==> src/rtl/pipe_hazard_unit.sv <==
// -----------------------------------------------------------------------------
// pipe_hazard_unit
//
// Hazard and forwarding controller for the 4-stage IF/ID -> EX -> MEM -> WB
// core. It keeps a shadow copy of the control fields of the instructions in
// EX, MEM and WB. From that copy and the ID instruction it derives:
//   - the load-use interlock,
//   - the multi-cycle EX hold,
//   - the taken-jump flush,
//   - the EX operand forwarding selects.
//
// Optional feature (compile-time macro ZERO_REG_EN):
//   defined   -> register 0 is hardwired to zero. It never matches, so it
//                never causes a stall and is never forwarded.
//   undefined -> register 0 behaves like any other register.
//
// Parameters:
//   RA_W   register address width
//   MC_LAT total EX occupancy of a multi-cycle op, legal range 2..15
//   CNT_W  multi-cycle counter width; 2**CNT_W must exceed MC_LAT
//
// Ports:
//   clk, rst           clock, synchronous active-high reset
//   id_valid           ID holds a real instruction
//   id_src1, id_src2   ID source registers
//   id_dst             ID destination register
//   id_wreg            ID instruction writes a register
//   id_rmem            ID instruction is a load
//   id_multi           ID instruction is a multi-cycle EX op
//   ex_jmp             instruction in EX is a taken jump
//   stall_id           hold PC and the IF/ID register
//   hold_ex            hold the ID/EX register
//   bubble_ex          load a NOP into ID/EX
//   bubble_mem         load a NOP into EX/MEM
//   flush              kill IF/ID and ID/EX contents
//   fwd_a, fwd_b       EX operand selects:
//                        00 regfile, 01 EX/MEM result, 10 MEM/WB result
//   mc_busy            a multi-cycle op is occupying EX
//
// All outputs are combinational from the shadow state and the ID inputs.
// -----------------------------------------------------------------------------
module pipe_hazard_unit #(
  parameter int RA_W   = 4,
  parameter int MC_LAT = 4,
  parameter int CNT_W  = 4
) (
  input  logic            clk,
  input  logic            rst,
  input  logic            id_valid,
  input  logic [RA_W-1:0] id_src1,
  input  logic [RA_W-1:0] id_src2,
  input  logic [RA_W-1:0] id_dst,
  input  logic            id_wreg,
  input  logic            id_rmem,
  input  logic            id_multi,
  input  logic            ex_jmp,
  output logic            stall_id,
  output logic            hold_ex,
  output logic            bubble_ex,
  output logic            bubble_mem,
  output logic            flush,
  output logic [1:0]      fwd_a,
  output logic [1:0]      fwd_b,
  output logic            mc_busy
);

  // EX keeps everything needed for interlock and forwarding decisions.
  typedef struct packed {
    logic            valid;
    logic [RA_W-1:0] dst;
    logic            wreg;
    logic            rmem;
    logic            multi;
    logic [RA_W-1:0] src1;
    logic [RA_W-1:0] src2;
  } ex_entry_t;

  // MEM keeps the load flag only so that an impossible load hit can be flagged.
  typedef struct packed {
    logic            valid;
    logic [RA_W-1:0] dst;
    logic            wreg;
    logic            rmem;
  } mem_entry_t;

  typedef struct packed {
    logic            valid;
    logic [RA_W-1:0] dst;
    logic            wreg;
  } wb_entry_t;

  localparam ex_entry_t        EX_NOP  = '0;
  localparam mem_entry_t       MEM_NOP = '0;
  localparam wb_entry_t        WB_NOP  = '0;

  // The counter is loaded as the op enters EX. The first EX cycle is
  // therefore already busy, and the op leaves in the cycle the count is 0.
  localparam logic [CNT_W-1:0] MC_LOAD  = CNT_W'(MC_LAT - 1);
  localparam logic [CNT_W-1:0] CNT_ZERO = {CNT_W{1'b0}};
  localparam logic [CNT_W-1:0] CNT_ONE  = CNT_W'(1);

  ex_entry_t        ex_r;
  mem_entry_t       mem_r;
  wb_entry_t        wb_r;
  logic [CNT_W-1:0] mc_cnt_r;

  ex_entry_t        ex_nxt_s;
  mem_entry_t       mem_nxt_s;
  wb_entry_t        wb_nxt_s;
  logic [CNT_W-1:0] mc_cnt_nxt_s;

  ex_entry_t        id_entry_s;
  logic             mc_busy_s;
  logic             load_use_s;
  logic             jmp_multi_s;
  logic             mem_load_hit_s;

  // A stage supplies register s when it is a valid register-writing
  // instruction whose destination is s.
  function automatic logic reg_match(
    input logic [RA_W-1:0] s,
    input logic            v,
    input logic            w,
    input logic [RA_W-1:0] d
  );
`ifdef ZERO_REG_EN
    return v & w & (d == s) & (s != {RA_W{1'b0}});
`else
    return v & w & (d == s);
`endif
  endfunction

  // Youngest producer wins: MEM is checked before WB.
  function automatic logic [1:0] fwd_pick(
    input logic [RA_W-1:0] s,
    input mem_entry_t      m,
    input wb_entry_t       b
  );
    logic [1:0] sel;
    if (reg_match(s, m.valid, m.wreg, m.dst)) begin
      sel = 2'b01;
    end else if (reg_match(s, b.valid, b.wreg, b.dst)) begin
      sel = 2'b10;
    end else begin
      sel = 2'b00;
    end
    return sel;
  endfunction

  // Pack the ID fields into the form stored in EX.
  always_comb begin
    id_entry_s       = EX_NOP;
    id_entry_s.valid = id_valid;
    id_entry_s.dst   = id_dst;
    id_entry_s.wreg  = id_wreg;
    id_entry_s.rmem  = id_rmem;
    id_entry_s.multi = id_multi;
    id_entry_s.src1  = id_src1;
    id_entry_s.src2  = id_src2;
  end

  // Hazard detection and control outputs, priority flush > hold > load-use.
  always_comb begin
    mc_busy_s  = (mc_cnt_r != CNT_ZERO);
    load_use_s = id_valid & ex_r.rmem &
                 (reg_match(id_src1, ex_r.valid, ex_r.wreg, ex_r.dst) |
                  reg_match(id_src2, ex_r.valid, ex_r.wreg, ex_r.dst));

    flush      = ex_jmp;
    mc_busy    = mc_busy_s;
    stall_id   = 1'b0;
    hold_ex    = 1'b0;
    bubble_ex  = 1'b0;
    bubble_mem = 1'b0;

    if (ex_jmp) begin
      // The flush already discards ID, so stalling it would be pointless.
      stall_id   = 1'b0;
      bubble_ex  = 1'b0;
    end else if (mc_busy_s) begin
      // A pending load-use is simply re-evaluated once EX is released.
      stall_id   = 1'b1;
      hold_ex    = 1'b1;
      bubble_mem = 1'b1;
    end else if (load_use_s) begin
      stall_id   = 1'b1;
      bubble_ex  = 1'b1;
    end else begin
      stall_id   = 1'b0;
    end
  end

  // Forwarding selects, only meaningful while EX holds a real instruction.
  always_comb begin
    fwd_a = 2'b00;
    fwd_b = 2'b00;
    if (ex_r.valid) begin
      fwd_a = fwd_pick(ex_r.src1, mem_r, wb_r);
      fwd_b = fwd_pick(ex_r.src2, mem_r, wb_r);
    end else begin
      fwd_a = 2'b00;
      fwd_b = 2'b00;
    end
  end

  // Next shadow state: WB always takes MEM; EX/MEM depend on the control.
  always_comb begin
    wb_nxt_s.valid = mem_r.valid;
    wb_nxt_s.dst   = mem_r.dst;
    wb_nxt_s.wreg  = mem_r.wreg;

    mem_nxt_s.valid = ex_r.valid;
    mem_nxt_s.dst   = ex_r.dst;
    mem_nxt_s.wreg  = ex_r.wreg;
    mem_nxt_s.rmem  = ex_r.rmem;

    ex_nxt_s     = id_entry_s;
    mc_cnt_nxt_s = CNT_ZERO;

    if (flush) begin
      // The jump itself moves on to MEM; whatever followed it is killed.
      ex_nxt_s     = EX_NOP;
      mc_cnt_nxt_s = CNT_ZERO;
    end else if (hold_ex) begin
      ex_nxt_s     = ex_r;
      mem_nxt_s    = MEM_NOP;
      mc_cnt_nxt_s = mc_cnt_r - CNT_ONE;
    end else if (bubble_ex) begin
      ex_nxt_s     = EX_NOP;
      mc_cnt_nxt_s = CNT_ZERO;
    end else if (id_valid & id_multi) begin
      ex_nxt_s     = id_entry_s;
      mc_cnt_nxt_s = MC_LOAD;
    end else begin
      ex_nxt_s     = id_entry_s;
      mc_cnt_nxt_s = CNT_ZERO;
    end
  end

  // Shadow pipeline and multi-cycle counter registers.
  always_ff @(posedge clk) begin
    if (rst) begin
      ex_r     <= EX_NOP;
      mem_r    <= MEM_NOP;
      wb_r     <= WB_NOP;
      mc_cnt_r <= CNT_ZERO;
    end else begin
      ex_r     <= ex_nxt_s;
      mem_r    <= mem_nxt_s;
      wb_r     <= wb_nxt_s;
      mc_cnt_r <= mc_cnt_nxt_s;
    end
  end

  // Conditions that the surrounding pipeline must never produce.
  always_comb begin
    jmp_multi_s    = ex_jmp & ex_r.valid & ex_r.multi;
    mem_load_hit_s = ex_r.valid & mem_r.rmem &
                     (reg_match(ex_r.src1, mem_r.valid, mem_r.wreg, mem_r.dst) |
                      reg_match(ex_r.src2, mem_r.valid, mem_r.wreg, mem_r.dst));
  end

  pipe_hazard_unit_chk u_chk (
    .clk          (clk),
    .rst          (rst),
    .jmp_multi    (jmp_multi_s),
    .mem_load_hit (mem_load_hit_s)
  );

endmodule

// -----------------------------------------------------------------------------
// pipe_hazard_unit_chk
//
// Assertion-only companion of pipe_hazard_unit. It flags two illegal
// situations:
//   - a taken jump while EX holds a multi-cycle op,
//   - a load in MEM whose result an EX instruction needs. The load-use
//     interlock is meant to prevent this.
//
// Ports:
//   clk, rst       clock, synchronous active-high reset
//   jmp_multi      ex_jmp asserted with a valid multi-cycle op in EX
//   mem_load_hit   valid EX source matches a load sitting in MEM
// -----------------------------------------------------------------------------
module pipe_hazard_unit_chk (
  input  logic clk,
  input  logic rst,
  input  logic jmp_multi,
  input  logic mem_load_hit
);

  // Sample the illegal conditions on every active edge outside reset.
  always_ff @(posedge clk) begin
    if (!rst) begin
      assert (!jmp_multi);
      assert (!mem_load_hit);
    end
  end

endmodule

==> config.mk <==
export PLATFORM = asap7
export DESIGN_NAME = pipe_hazard_unit
export DESIGN_NICKNAME = d
export VERILOG_FILES = /design/src/rtl/pipe_hazard_unit.sv
export SDC_FILE = /design/constraint.sdc
export NUM_CORES = 1
export LEC_CHECK = 0
export ABC_AREA = 1
export BUFFER_PORTS_ARGS = -buffer_cell BUFx2_ASAP7_75t_R
export CAP_MARGIN = 10
export CELL_PAD_IN_SITES_DETAIL_PLACEMENT = 1
export CELL_PAD_IN_SITES_GLOBAL_PLACEMENT = 1
export CORE_UTILIZATION = 40
export CORNER = BC
export CTS_CLUSTER_DIAMETER = 20
export DETAILED_ROUTE_END_ITERATION = 16
export PLACE_DENSITY_LB_ADDON = 0.1
export RECOVER_POWER = 25
export SETUP_SLACK_MARGIN = 15.0
export SLEW_MARGIN = 30
export SYNTH_ARGS = -nofsm -noshare
export SYNTH_HDL_FRONTEND = slang
export SYNTH_SLANG_ARGS = --single-unit
==> constraint.sdc <==
# times in ps, capacitances in fF
create_clock -name clk -period 200 [get_ports clk]
set_clock_uncertainty 10 [all_clocks]
set_input_delay 30 -clock clk [delete_from_list [all_inputs] [get_ports clk]]
set_output_delay 30 -clock clk [all_outputs]
set_load 2 [all_outputs]
-- Yosys cells after proc, flatten, opt, wreduce, memory -nomap -nowiden
Index checks and enable logic that the tools add are counted.
- add/subtract/negate cells: 1
- equal/unequal tests: 6
- multiplexer cells: 19
- bitwise gates (word level): 13
- reductions and logical operators: 2
- operators with widths (cell ; number):
    4-bit == test ; 6
    16-bit 2-to-1 mux ; 1
    2-bit 2-to-1 mux ; 8
    7-bit 2-to-1 mux ; 2
    1-bit AND ; 12
    1-bit 2-to-1 mux ; 7
    4-bit 2-to-1 mux ; 1
    4-bit nonzero test ; 1
    4-bit by 1-bit subtractor with 4-bit output, second input constant ; 1
    2-bit OR reduction ; 1
    1-bit OR ; 1
- register bits: 31
- input bits: 19
- output and inout bits: 10
- logic and storage cells: 54

-- Longest topological paths before layout
Gate-level depths: netlist of the first run.
- depth in word-level cells: 9
- depth in mapped cells: 6
- gate-level depth less buffers: 6

-- Worst setup path after synthesis of the first run
No wires, ideal clock.
- path type: register to output
- from: register ex_r[14] (netlist bit)
- to: output bubble_ex
- arrival: 153.6 ps
- required time: 160.0 ps
- slack: 6.4 ps
- cell stages (with the launch flop): 6
- buffers on the path: 0
- cell sequence: DFFHQNx1 -> XOR2x2 -> NAND2x1 -> NOR2x1 -> OAI21x1 -> NOR2x2
- word-level cells in the longest chain between the ends: 7
- elaborated cells on any way between the ends: 9
- classes of those cells: 2 x eq/ne; 3 x mux; 4 x bitwise
- ends and longest elaborated chain (what ; RTL line ; RTL):
    start, declared ; 102 ; ex_entry_t ex_r;
    start signal, assigned ; 248 ; ex_r <= ex_nxt_s;
    4-bit == test ; 129 ; return v & w & (d == s);
    1-bit AND ; 129 ;
    1-bit OR * ; 166 ; (reg_match(id_src1, ex_r.valid, ex_r.wreg, ex_r.dst) |
    1-bit AND * ; 165 ; load_use_s = id_valid & ex_r.rmem &
    1-bit 2-to-1 mux * ; 185 ; end else if (load_use_s) begin
    1-bit 2-to-1 mux * ; 180 ; end else if (mc_busy_s) begin
    1-bit 2-to-1 mux * ; 176 ; if (ex_jmp) begin
    end, declared ; 59 ; output logic bubble_ex,
Mark *: on every way between the ends. The rest lies on a longest branch, timed or not.

-- Worst setup path after layout of the first run
- from: register ex_r[12] (netlist bit)
- to: output bubble_ex
Same word-level chain as after synthesis.

==> results of run 1 <==
==> cell type report <==
class	count	area (µm²)	area share (%)
clock inverters	1	0.0729	0.225
well taps	56	1.63	5.05
flip-flops and latches	31	9.04	27.9
inverters	18	0.787	2.43
multi-input cells	122	14.1	43.4
repair buffers	70	6.07	18.7
clock buffers	7	0.714	2.21
==> worst paths after layout <==
check,to,from,cells past startpoint,slack [ps]
worst min-delay path,ex_r[4],id_src1[0],3,2
worst min register to register,wb_r[5],mem_r[6],1,26
worst max register to register,ex_r[15],ex_r[12],8,12
worst max-delay path,bubble_ex,ex_r[12],6,-21
==> per-layer routing <==
| layer | wire [µm] | track usage, % | up-vias |
|---|---|---|---|
| M7 | 0 | 0 | - |
| M6 | 0 | 0 | 0 |
| M5 | 16 | 2.18 | 0 |
| M4 | 18 | 2.22 | 17 |
| M3 | 273 | 15.2 | 43 |
| M2 | 202 | 12.5 | 920 |
| M1 | - | - | 716 |
==> cells by family (layout without fill, tap and decap cells) <==
| logic type | count (synthesis) | after routing |
|---|---|---|
| compound gates | 36 | 36 |
| xor+xnor | 22 | 22 |
| buf+inv | 26 | 96 |
| flops | 31 | 31 |
| simple gates | 63 | 64 |
==> placed cells by master, fill, tap and decap left out, drive strengths merged <==
| cell type | Yosys | layout |
|---|---|---|
| BUF | 8 | 77 |
| DFFHQN | 31 | 31 |
| NOR2 | 25 | 25 |
| INV | 18 | 19 |
| XOR2 | 18 | 18 |
| OA21 | 12 | 12 |
| NOR3 | 11 | 11 |
| AOI21 | 10 | 10 |
| AO21 | 10 | 10 |
| NAND2 | 9 | 10 |
| AND3 | 7 | 7 |
| XNOR2 | 4 | 4 |
| AND2 | 4 | 4 |
| OAI21 | 3 | 3 |
| AND4 | 2 | 2 |
| OR2 | 1 | 1 |
| AND5 | 1 | 1 |
| OR3 | 1 | 1 |
| OR5 | 1 | 1 |
| OR4 | 1 | 1 |
| OA211 | 1 | 1 |
==> power breakdown <==
group	internal [mW]	total, mW	leakage [nW]	switching [mW]
clock	0.0818	0.166	0.582	0.0844
combinational	0.0754	0.134	16.1	0.0587
sequential	0.245	0.254	5.07	0.00967
==> per-stage QoR <==
step / std cells / TNS [ps]
2_1_floorplan: 178 / 0
3_3_place_gp: 263 / 0
3_5_place_dp: 263 / 0
4_1_cts: 296 / -98.8
5_1_grt: 305 / -134
6_report: 305 / -83.7
==> sequential cells by signal, indices dropped and copies added, names as in the netlist <==
| name | count |
|---|---|
| mc_cnt_r | 4 |
| mem_r | 6 |
| wb_r | 6 |
| ex_r | 15 |
==> critical path, stage by stage (launching register included) <==
cell and delay, ps:
DFFHQNx1_ASAP7_75t_R 50, XOR2x2_ASAP7_75t_R 26, NAND2x1_ASAP7_75t_R 9, NOR2x1_ASAP7_75t_R 10, OAI21x1_ASAP7_75t_R 20, NOR2x2_ASAP7_75t_R 11, BUFx3_ASAP7_75t_R 15
==> timing repair <==
item	in CTS	in global routing
endpoints found under the setup margin	16	20
setup buffers	16	9
pin swaps	17	17
resized for setup	15	2
endpoints found under the hold margin	13	0
hold buffers	8	0
cloned	1	0
==> results.txt, run 1 <==
* First-pass GRT wire length: roughly 810 µm
- Count of yosys warnings during synthesis: 1
- Number of port buffers: 28
- DFFHQNx1_ASAP7_75t_R takes more of the synthesized area than any other cell.
* Final core occ: a little under three fifths
* Die area: around 96 µm²
- Least-Margin Pin Slew: just over 60 ps
- The final layout contains 267 nets.
- CTS tree: built
- Along the worst path, the maximum fanout reaches 4.
- The run finished, with violations left.
* Fraction of synthesized cell area in xor and xnor cells: between 10% and 20%
- Synthesis handed over a netlist of roughly 180 instances.
* Post-Syn Nets: a little under 200
- Total of flip-flops plus latches after synthesis: 31
* Drc violations: 0
- Routability-driven placement finished with a final weighted congestion of between 0.5 and 0.6.
* Pwr per Cell Area: 17100 nW/µm²
- Final hold vios: 0
- Overall Power: roughly 550 µW
* Largest net degree at the start of global routing: 19
- Data arrival time of the critical path: around 180 ps
* Final instance area: roughly 32 µm²
- Cell at the root of the clock tree: BUFx2_ASAP7_75t_R
- The clock passes through at most 2 buffers.
- Detailed placement HPWL: about 370 µm
- Register area share after synthesis: between 30% and 40%
- Fin Hold WS: roughly 1.6 ps
* Category of the most critical setup path: flip-flop to primary output
- Main combinational cell family by area after synthesis: simple AND/OR/NAND/NOR gates
- Before CTS, the worst setup slack after placement is around 12 ps.
- The clock net in this run drives a total of 31 sinks.
- The layout has 436 filler cells.
- Once placement finished, the instance area stood at approximately 28 µm².
- Count of final setup violators: 6
- The tool flagged a number of max-cap violations equal to 0.
* Share of synthesized cell area in full adder, half adder and majority cells: 0%
- Distinct cells, synth: 23
* Area fraction in compound gates after synthesis: between 15 and 20%
- After detailed routing, the average wire length per cell comes to between 1.5 and 2 µm.
- The count of nets left with antenna violations once routing finished came out at 0.
* Flip-flop cell with the highest count after synthesis: DFFHQNx1_ASAP7_75t_R
- The final route contains around 1700 vias.
- Of the total synthesized cell area, the portion taken by AND, OR, NAND and NOR gates is between 20% and 30%.
* Top post-synthesis cells by area: DFFHQNx1_ASAP7_75t_R 37%, XOR2x2_ASAP7_75t_R 12%, NOR2x1_ASAP7_75t_R 8.7%, NOR3x1_ASAP7_75t_R 7.3%, OA21x2_ASAP7_75t_R 5.1%
- During I/O placement, the number of pins put on the boundary was 29.
- In the final layout, the share of cells above drive strength 1 is 49.0%.
- The area growth from synthesis to layout is 33.9%.
- Peak ir drop on the vdd network: between 4 and 5 mV
- Clock insertion delay at the later pin of the skew report: ~38 ps
* Antenna diodes: 0
- CTS Buf Count: 5
* Commonest cells post-synth: 31 x DFFHQNx1_ASAP7_75t_R, 24 x NOR2x1_ASAP7_75t_R, 18 x INVx1_ASAP7_75t_R, 18 x XOR2x2_ASAP7_75t_R, 12 x OA21x2_ASAP7_75t_R
- Asr flop ratio synth: 0%
- Initial core utilization: around 41%
- Of the post-synthesis cell area, the dominant cell type holds a little under two fifths.
- Core region area: 58.4 µm²
- Clock transition at the registers of the reported paths: 24 ps
* Total wirelength of the detailed-routed design: 512 µm
* Ratio of final minimum period to clock period: 110%
* Critical path data required time: between 150 and 200 ps
- The routed design could run at a clock period as short as roughly 220 ps.
- The final count of pins violating max slew came to 0.
- Setup repair after global routing could not meet its margin everywhere.
- Summed over all layers, the global routing overflow is 0.
- Failing checks: negative setup slack
- The first routing iteration left 6 violations.
- Achievable frequency: roughly 4500 MHz
- Using the TritonRoute via totals, the vias-per-cell ratio works out to between 5 and 6.
* Standard-cell rows: 28
- The H-tree generated during clock tree synthesis spans 2 levels.
- The cell area that synthesis handed to floorplanning was 24.2 µm².
- The tightest min-delay check is of the input pin to flip-flop type.
* Most instantiated library cell after synthesis: DFFHQNx1_ASAP7_75t_R
- Worst setup slack after layout: -20.7 ps
- The analysis attributes to cell leakage a power of ~22 nW.
* Headroom to the max-slew limit: roughly four fifths
- From left edge to right edge, the die measures ~9.8 µm.
- STA classifies the critical path endpoint as a primary output.
* Number of global-route vias before repair: ~1800
* Startpoint types: flip-flop
- Post-synthesis average cell area: 0.136 µm²
- From bottom edge to top edge, the die measures 9.77 µm.
- All-Layer GR Usage: under 10%
* Iteration count of the initial detailed-routing pass: 2
No activity file was read; power rests on OpenSTA's default activity.
==> run 2, diff against run 1 <==
- SKIP_CTS_REPAIR_TIMING: not set -> 1
- SYNTH_HIERARCHICAL: not set -> 1
- SYNTH_MINIMUM_KEEP_SIZE: not set -> 0
==> results.txt, run 2 <==
- The clock drives 31 sinks.
- Synthesis inferred 31 register bits.
- The worst setup path is of the flip-flop to primary output kind.
- The share of the Yosys chip area taken by registers is 37.4%.
- Post-synthesis average cell area: 0.136 µm²
- CTS Buf Count: 5
* Number of port buffers: 28
* CTS H-tree lvls: 2
* Hold path startpoint: id_dst[1]
- Area fraction in compound gates after synthesis: 15.4%
* Most flop-heavy register: ex_r
* Number of global-route vias before repair: roughly 1600
- Summing the areas of all fa, ha and maj instances in the mapped netlist gives 0% of the synthesized area.
* Flip-flop count of the largest register, all copies and words added: 15
* Count of max-cap constraint violations: 0
- The number of hold-slack violations in the final timing report came to 0.
- For this run, the leading register cell type out of synthesis is DFFHQNx1_ASAP7_75t_R.
* Total Negative Setup Slacks: -93.5 ps
- Endpoint of the most critical register-to-register path: ex_r[11]
- Critical path peak fanout: 4
- Headroom to the max-slew limit came out at about four fifths.
* Global route total overflow: 0
* Via/cell ratio: between 5 and 6
- The Yosys step of the flow raised 32 warnings.
- Clock transition at the registers of the reported paths: 24 ps
* Total wirelength of the detailed-routed design: between 500 and 600 µm
- 0 antenna diodes ended up in the layout.
- Post-synthesis share of cell area spent on and, or, nand and nor gates: a little over a quarter
- Average routed wire per standard cell: ~1.7 µm
- Top Ports: 29
- First-pass GRT wire length: 731 µm
- Relative to the synthesized area, the layout overhead comes to 37.7%.
* Iteration count of the initial detailed-routing pass: 2
* Clock insertion delay at the later pin of the skew report: about 38 ps
* Achievable frequency: approximately 4500 MHz
* Remaining number of nets flagged by the antenna check after routing: 0
* Drt initial violations: 4
- Post-Syn Nets: between 150 and 200
- Data arrival time of the critical path: roughly 180 ps
- Number of cells traversed by the worst hold path: 3
- For this run, the share of the core covered by cells in the final layout is a little under three fifths.
- For this design the static power due to leakage is about 22 nW.
* Endpoint of the most critical setup path: bubble_ex
- Asr flop ratio synth: 0%
- Critical R2R Launch: ex_r[12]
* Distinct cells, synth: 23
* RSZ-0062 raised after global routing: yes
- The floorplan step set the die height to 9.77 µm.
* Main combinational cell family by area after synthesis: simple AND/OR/NAND/NOR gates
- The clock passes through at most 2 buffers.
- Global routing used about 6.0% of the available tracks across all layers.
- Entering global routing, the biggest net connects 23 pins.
* Overall Power: 558 µW
- Of the post-synthesis cell area, the dominant cell type holds 37.4%.
* Share of post-route cells with drive strength above 1: between 50 and 60%
- The tightest min-delay check is of the input pin to flip-flop type.
- Least-Margin Pin Slew: between 60 and 70 ps
- Standard-cell rows: 28
- In this run the standard cell core region covers slightly below 60 µm².
* DIE WIDTH: 9.77 µm
- The largest registers in the layout are ex_r (15), mem_r (6), wb_r (6).
- Fraction of synthesized cell area in xor and xnor cells: approximately 15%
* Top post-synthesis cells by area: DFFHQNx1_ASAP7_75t_R 37%, XOR2x2_ASAP7_75t_R 12%, NOR2x1_ASAP7_75t_R 8.7%, NOR3x1_ASAP7_75t_R 7.3%, OA21x2_ASAP7_75t_R 5.1%
- Worst Setup End Kind: primary output
* Cell count after synthesis: around 180
- Detailed placement HPWL: ~370 µm
- For this run, the post-layout net count is ~270.
- The final count of pins violating max slew is 0.
* Critical path data required time: roughly 160 ps
- CTS tree: built
- Startpoint types: flip-flop
- Cell type contributing the most total cell area after synthesis: DFFHQNx1_ASAP7_75t_R
* Cell at the root of the clock tree: BUFx2_ASAP7_75t_R
* Initial core utilization: between 40% and 50%
* Most frequent cells in the layout: 41 x BUFx3_ASAP7_75t_R, 33 x BUFx2_ASAP7_75t_R, 30 x DFFHQNx1_ASAP7_75t_R, 24 x NOR2x1_ASAP7_75t_R
- DFFHQNx1_ASAP7_75t_R is the most common cell in the netlist.
* Drc violations: 0
- Worst Setup SP: ex_r[11]
* Worst setup slack after layout: -19.9 ps
- For flop-to-flop paths, the worst setup slack is roughly 11 ps.
- In the finished design, the share of the clock period the worst path needs comes to 110%.
- Vias post-DR: ~1800
- Routability-driven placement finished with a final weighted congestion of ~0.5.
* Result of the run: finished, violations left
* Crit path time final: ~220 ps
* Failing checks: negative setup slack
- Count of final setup violators: 8
* Die area: ~96 µm²
* Most common library cell in the layout ignoring fill and taps: BUFx3_ASAP7_75t_R
- Commonest cells post-synth: 31 x DFFHQNx1_ASAP7_75t_R, 24 x NOR2x1_ASAP7_75t_R, 18 x INVx1_ASAP7_75t_R, 18 x XOR2x2_ASAP7_75t_R, 12 x OA21x2_ASAP7_75t_R
- VDD sags by at most 4.38 mV.
- Area of the mapped netlist: 24.2 µm²
- Worst-case reg-to-reg path depth: 8
- Pwr per Cell Area: 16800 nW/µm²
==> run 2: worst min-delay path by stage <==
stage                           to  slack [ps]
after floorplan           ex_r[10]          24
after global placement     wb_r[5]          25
after detailed placement   wb_r[5]          26
after CTS                 ex_r[10]          -6
after global routing      ex_r[12]         0.9
final                     ex_r[12]           2
==> run 2: cell families (layout without fill, tap and decap cells) <==
kind of cell / count (synthesis) / after routing
compound gates: 36 / 36
xor+xnor: 22 / 22
buf+inv: 26 / 101
flops: 31 / 31
simple gates: 63 / 65
==> run 2: metal layers <==
layer	up-vias	routed length (µm)	part of all wire (%)	global-route usage, %
M7	-	0	0	0
M6	0	0	0	0
M5	0	17	3.3	2.18
M4	18	21	4.1	2.30
M3	56	278	54	13.1
M2	949	197	38	11.6
M1	728	-	-	-
==> run 2: area by class of cell <==
class	instances	area [µm²]
Sequential cell	31	9.05
Timing Repair Buffer	75	6.62
Clock buffer	7	0.714
Inverter	18	0.787
Multi-Input combinational cell	123	14.4
Fill cell	419	25.1
Clock inverter	1	0.0729
Tap cell	56	1.63
==> run 2: stage by stage <==
| stage | std cells | worst slack [ps] | instance area (µm²) | hold WS, ps |
|---|---|---|---|---|
| 3_5_place_dp | 263 | 12.2 | 28.2 | 25.8 |
| 4_1_cts | 271 | -26.8 | 29.0 | -5.85 |
| 2_1_floorplan | 178 | 7.39 | 24.2 | 23.8 |
| 5_1_grt | 311 | -28.5 | 33.3 | 0.946 |
| 6_report | 311 | -19.9 | 33.3 | 1.94 |
| 3_3_place_gp | 263 | 15.5 | 28.2 | 25.3 |
==> run 2: power breakdown <==
group          switching, mW  internal, mW  total, mW  leakage (nW)
logic                 0.0602        0.0776      0.138          16.8
registers             0.0100         0.245      0.255          5.12
clock network         0.0840        0.0818      0.166         0.582
==> run 2: critical path, stage by stage, from the launching register on <==
cell	delay, ps
DFFHQNx1_ASAP7_75t_R	50
XOR2x2_ASAP7_75t_R	26
NAND2x1_ASAP7_75t_R	10
NOR2x1_ASAP7_75t_R	11
OAI21x1_ASAP7_75t_R	19
NOR2x2_ASAP7_75t_R	11
BUFx3_ASAP7_75t_R	15
==> run 3, diff against run 2 <==
- ABC_AREA: 1 -> not set
==> results.txt, run 3 <==
* Result of the run: finished, violations left
* Failing checks: negative setup slack
- Die boundary height: 9.62 µm
* Critical path peak fanout: 4
- Buffers placed on the I/O ports in this run total 28.
* Worst Setup End Kind: primary output
* Combinational fraction of design power: 30.3%
* Buffer and inverter count on the worst path: 1
- The initial utilization of the core area, before any placement, comes to approximately 42%.
* Core region area: between 50 and 60 µm²
- Remaining number of nets flagged by the antenna check after routing: 0
* Commonest cells post-synth: 31 x DFFHQNx1_ASAP7_75t_R, 24 x INVx1_ASAP7_75t_R, 21 x XOR2x2_ASAP7_75t_R, 15 x AND3x1_ASAP7_75t_R, 15 x NOR2x1_ASAP7_75t_R
- Final instance area: approximately 30 µm²
- All-Layer GR Usage: 6.57%
- The endpoint identified for the worst register-to-register timing path is ex_r[3].
- Net load switching power: between 150 and 200 µW
* Worst-case reg-to-reg path depth: 6
* Total of flip-flops plus latches after synthesis: 31
- Counting every net in the synthesized netlist gives ~190.
- Clock share of power: ~30%
- The HPWL after detailed placement is between 300 and 400 µm.
- CTS saw 31 sinks.
* Top flop regs: ex_r (15), mem_r (6), wb_r (6)
- Wires add up to between 400 and 500 µm.
* Data arrival time of the critical path: a little under 200 ps
- For this design the static power due to leakage is 20.1 nW.
- IR analysis of the VDD net gives a maximum drop of approximately 7 mV.
- The share of synthesized area in the top cell type comes to between 30% and 40%.
* Headroom to the max-slew limit: 85.5%
- Area of the mapped netlist: 23.3 µm²
* Average routed wire per standard cell: about 1.7 µm
* Worst Setup SP: ex_r[14]
* Crit path time final: ~230 ps
* Critical R2R Launch: ex_r[13]
- Count of final setup violators: 8
- Least-Margin Pin Slew: roughly 46 ps
* Achievable frequency: approximately 4300 MHz
- Pwr per Cell Area: 23000 nW/µm²
- Category of the most critical setup path: flip-flop to primary output
* Iteration count of the initial detailed-routing pass: 2
* Final hold vios: 0
- Number of fill cells: just under 400
- Count of yosys warnings during synthesis: 32
- Distinct cells, synth: 23
* Switching share of total power: between 20% and 30%
- By area the synthesized netlist is led by DFFHQNx1_ASAP7_75t_R 39%, XOR2x2_ASAP7_75t_R 14%, OA22x2_ASAP7_75t_R 8.8%, AND3x1_ASAP7_75t_R 5.6%, NOR2x1_ASAP7_75t_R 5.6%.
- Worst min-delay path category: input pin to flip-flop
- The final layout contains 240 nets.
- In the synthesized netlist the async set-or-reset flop fraction comes to 0%.
- Total Negative Setup Slacks: -148 ps
- Antenna diodes: 0
- Most flop-heavy register: ex_r
* Overall Power: 692 µW
- Buffers inserted during clock tree synthesis total 5.
- Number of global-route vias before repair: between 1500 and 2000
- Most common library cell in the layout ignoring fill and taps: BUFx3_ASAP7_75t_R
- First-pass GRT wire length: ~730 µm
* Endpoint of the most critical setup path: stall_id
- After the first detailed-routing iteration, the DRC count stood at 13.
* Share of post-route cells with drive strength above 1: ~54%
- The library cells used most frequently in the layout, excluding fill and tap cells, are 32 x BUFx3_ASAP7_75t_R, 29 x DFFHQNx1_ASAP7_75t_R, 25 x BUFx2_ASAP7_75t_R, 22 x INVx1_ASAP7_75t_R, 21 x XOR2x2_ASAP7_75t_R.
- Internal power: between 500 and 600 µW
- Counting along the longest clock path gives a buffer depth of 2.
* Worst setup slack after layout: -34.4 ps
- On the critical path, the stage with the largest delay is an instance of DFFHQNx2_ASAP7_75t_R.
* Ratio of final minimum period to clock period: 117%
- TritonCTS built the clock tree.
- The die covers ~90 µm².
* Global route total overflow: 0
- Cell count after synthesis: roughly 170
- Registers are responsible for between 30 and 40% of the overall power.
- Vias post-DR: 1612
* Count of max-cap constraint violations: 0
- For this run, the slowest stage of the critical path takes between 50 and 60 ps.
- DIE WIDTH: ~9.6 µm
- Critical path data required time: 160 ps
* R2R setup slack: roughly 15 ps
- The register with the most flip-flops in the layout has 15 of them.
- Across all hold checks on the routed design, the worst slack comes to around 2.4 ps.
- Grouping stages by cell kind, the critical path spends the most delay in flip-flops.
* Clock transition at the registers of the reported paths: ~24 ps
- 29 I/O pins were placed.
- Flip-flop cell with the highest count after synthesis: DFFHQNx1_ASAP7_75t_R
- Cell type contributing the most total cell area after synthesis: DFFHQNx1_ASAP7_75t_R
- The final count of pins violating max slew came to 0.
- DFFHQNx1_ASAP7_75t_R is the most common cell in the netlist.
* Critical path, cell by cell: XOR2x2, AND4x1, OA211x2, OR2x2, BUFx3
* Post-DP Area: 26.9 µm²
- Relative to the synthesized area, the layout overhead comes to 29.2%.
* Cell at the root of the clock tree: BUFx2_ASAP7_75t_R
- Largest net degree at the start of global routing: 18
- The congestion estimate from routability-driven global placement came to between 0.5 and 0.6.
- Stages on the worst setup path: 5
* RSZ-0062 raised after global routing: yes
* Post-synthesis average cell area: 0.138 µm²
- Standard-cell rows: 27
* Drc violations: 0
- Register area share after synthesis: 38.9%
* Clock insertion delay at the later pin of the skew report: roughly 38 ps
- After detailed routing, the number of vias per cell comes to 5.84.
- In this run the number of H-tree levels came out at 2.
- Startpoint types: flip-flop
## run 3: cell types whose count changed in the layout (fill, tap and decap cells not counted), sizes merged, moves of 4 or more
cell   before  now
AND3        7   15
AND4        2    6
AO21       10    0
AOI21      10    1
BUF        82   66
INV        19   24
NAND2      11    2
NOR2       25   16
NOR3       11    1
OA21       12    2
OA22        0   14
OR4         1    5
OR5         1    5
## run 3: worst register-to-register path, stage delays in order (launching register included)
cell and delay [ps]:
DFFHQNx1_ASAP7_75t_R 50, XOR2x2_ASAP7_75t_R 26, AND4x1_ASAP7_75t_R 16, OAI21x1_ASAP7_75t_R 21, BUFx3_ASAP7_75t_R 21, BUFx6f_ASAP7_75t_R 14, AND3x1_ASAP7_75t_R 18
## run 3: worst min-delay path by stage
stage,start,end,depth (start not counted)
after global placement,mem_r[6],wb_r[5],1
after floorplan,mem_r[6],wb_r[5],1
after global routing,rst,wb_r[0],2
after CTS,rst,wb_r[4],2
after detailed placement,mem_r[6],wb_r[5],1
final,rst,wb_r[4],2
## run 3: area by class of cell
type	count	area, µm²	share of cell area (%)
Multi-Input combinational cell	101	12.1	40.4
Timing Repair Buffer	58	5.13	17.1
Sequential cell	31	9.07	30.2
Inverter	24	1.09	3.64
Clock buffer	8	1.04	3.45
Tap cell	54	1.57	5.24
## run 3: kinds of logic after synthesis
family	count (synthesis)	synth area share [%]
simple gates	54	22.2
buf+inv	36	9.03
flops	31	38.9
xor+xnor	25	17.2
compound gates	22	12.7
## run 3: routing by layer
metal / GRT usage (%) / part of all wire (%) / vias to the layer above / wire [µm]
M7: 0 / 0 / - / 0
M6: 0 / 0 / 0 / 0
M5: 2.37 / 3.4 / 0 / 16
M4: 2.36 / 6.1 / 23 / 29
M3: 13.5 / 51 / 72 / 242
M2: 13.7 / 39 / 850 / 188
M1: - / - / 667 / -
## run 3: power groups by stage
stage | sequential (mW) | combinational, mW | clock [mW]
floorplan | 0.281 | 0.139 | 0
global placement | 0.281 | 0.167 | 0
detailed placement | 0.282 | 0.169 | 0
CTS | 0.272 | 0.170 | 0.212
global route | 0.273 | 0.218 | 0.219
finish | 0.271 | 0.210 | 0.210
## run 3: metrics by stage
step	worst slack, ps	std cells	util (%)
finish	-34.4	276	54.5
global route	-41.2	276	54.5
CTS	-39.3	258	50.7
detailed placement	5.73	250	48.8
global placement	8.56	250	48.8
floorplan	12.4	168	-
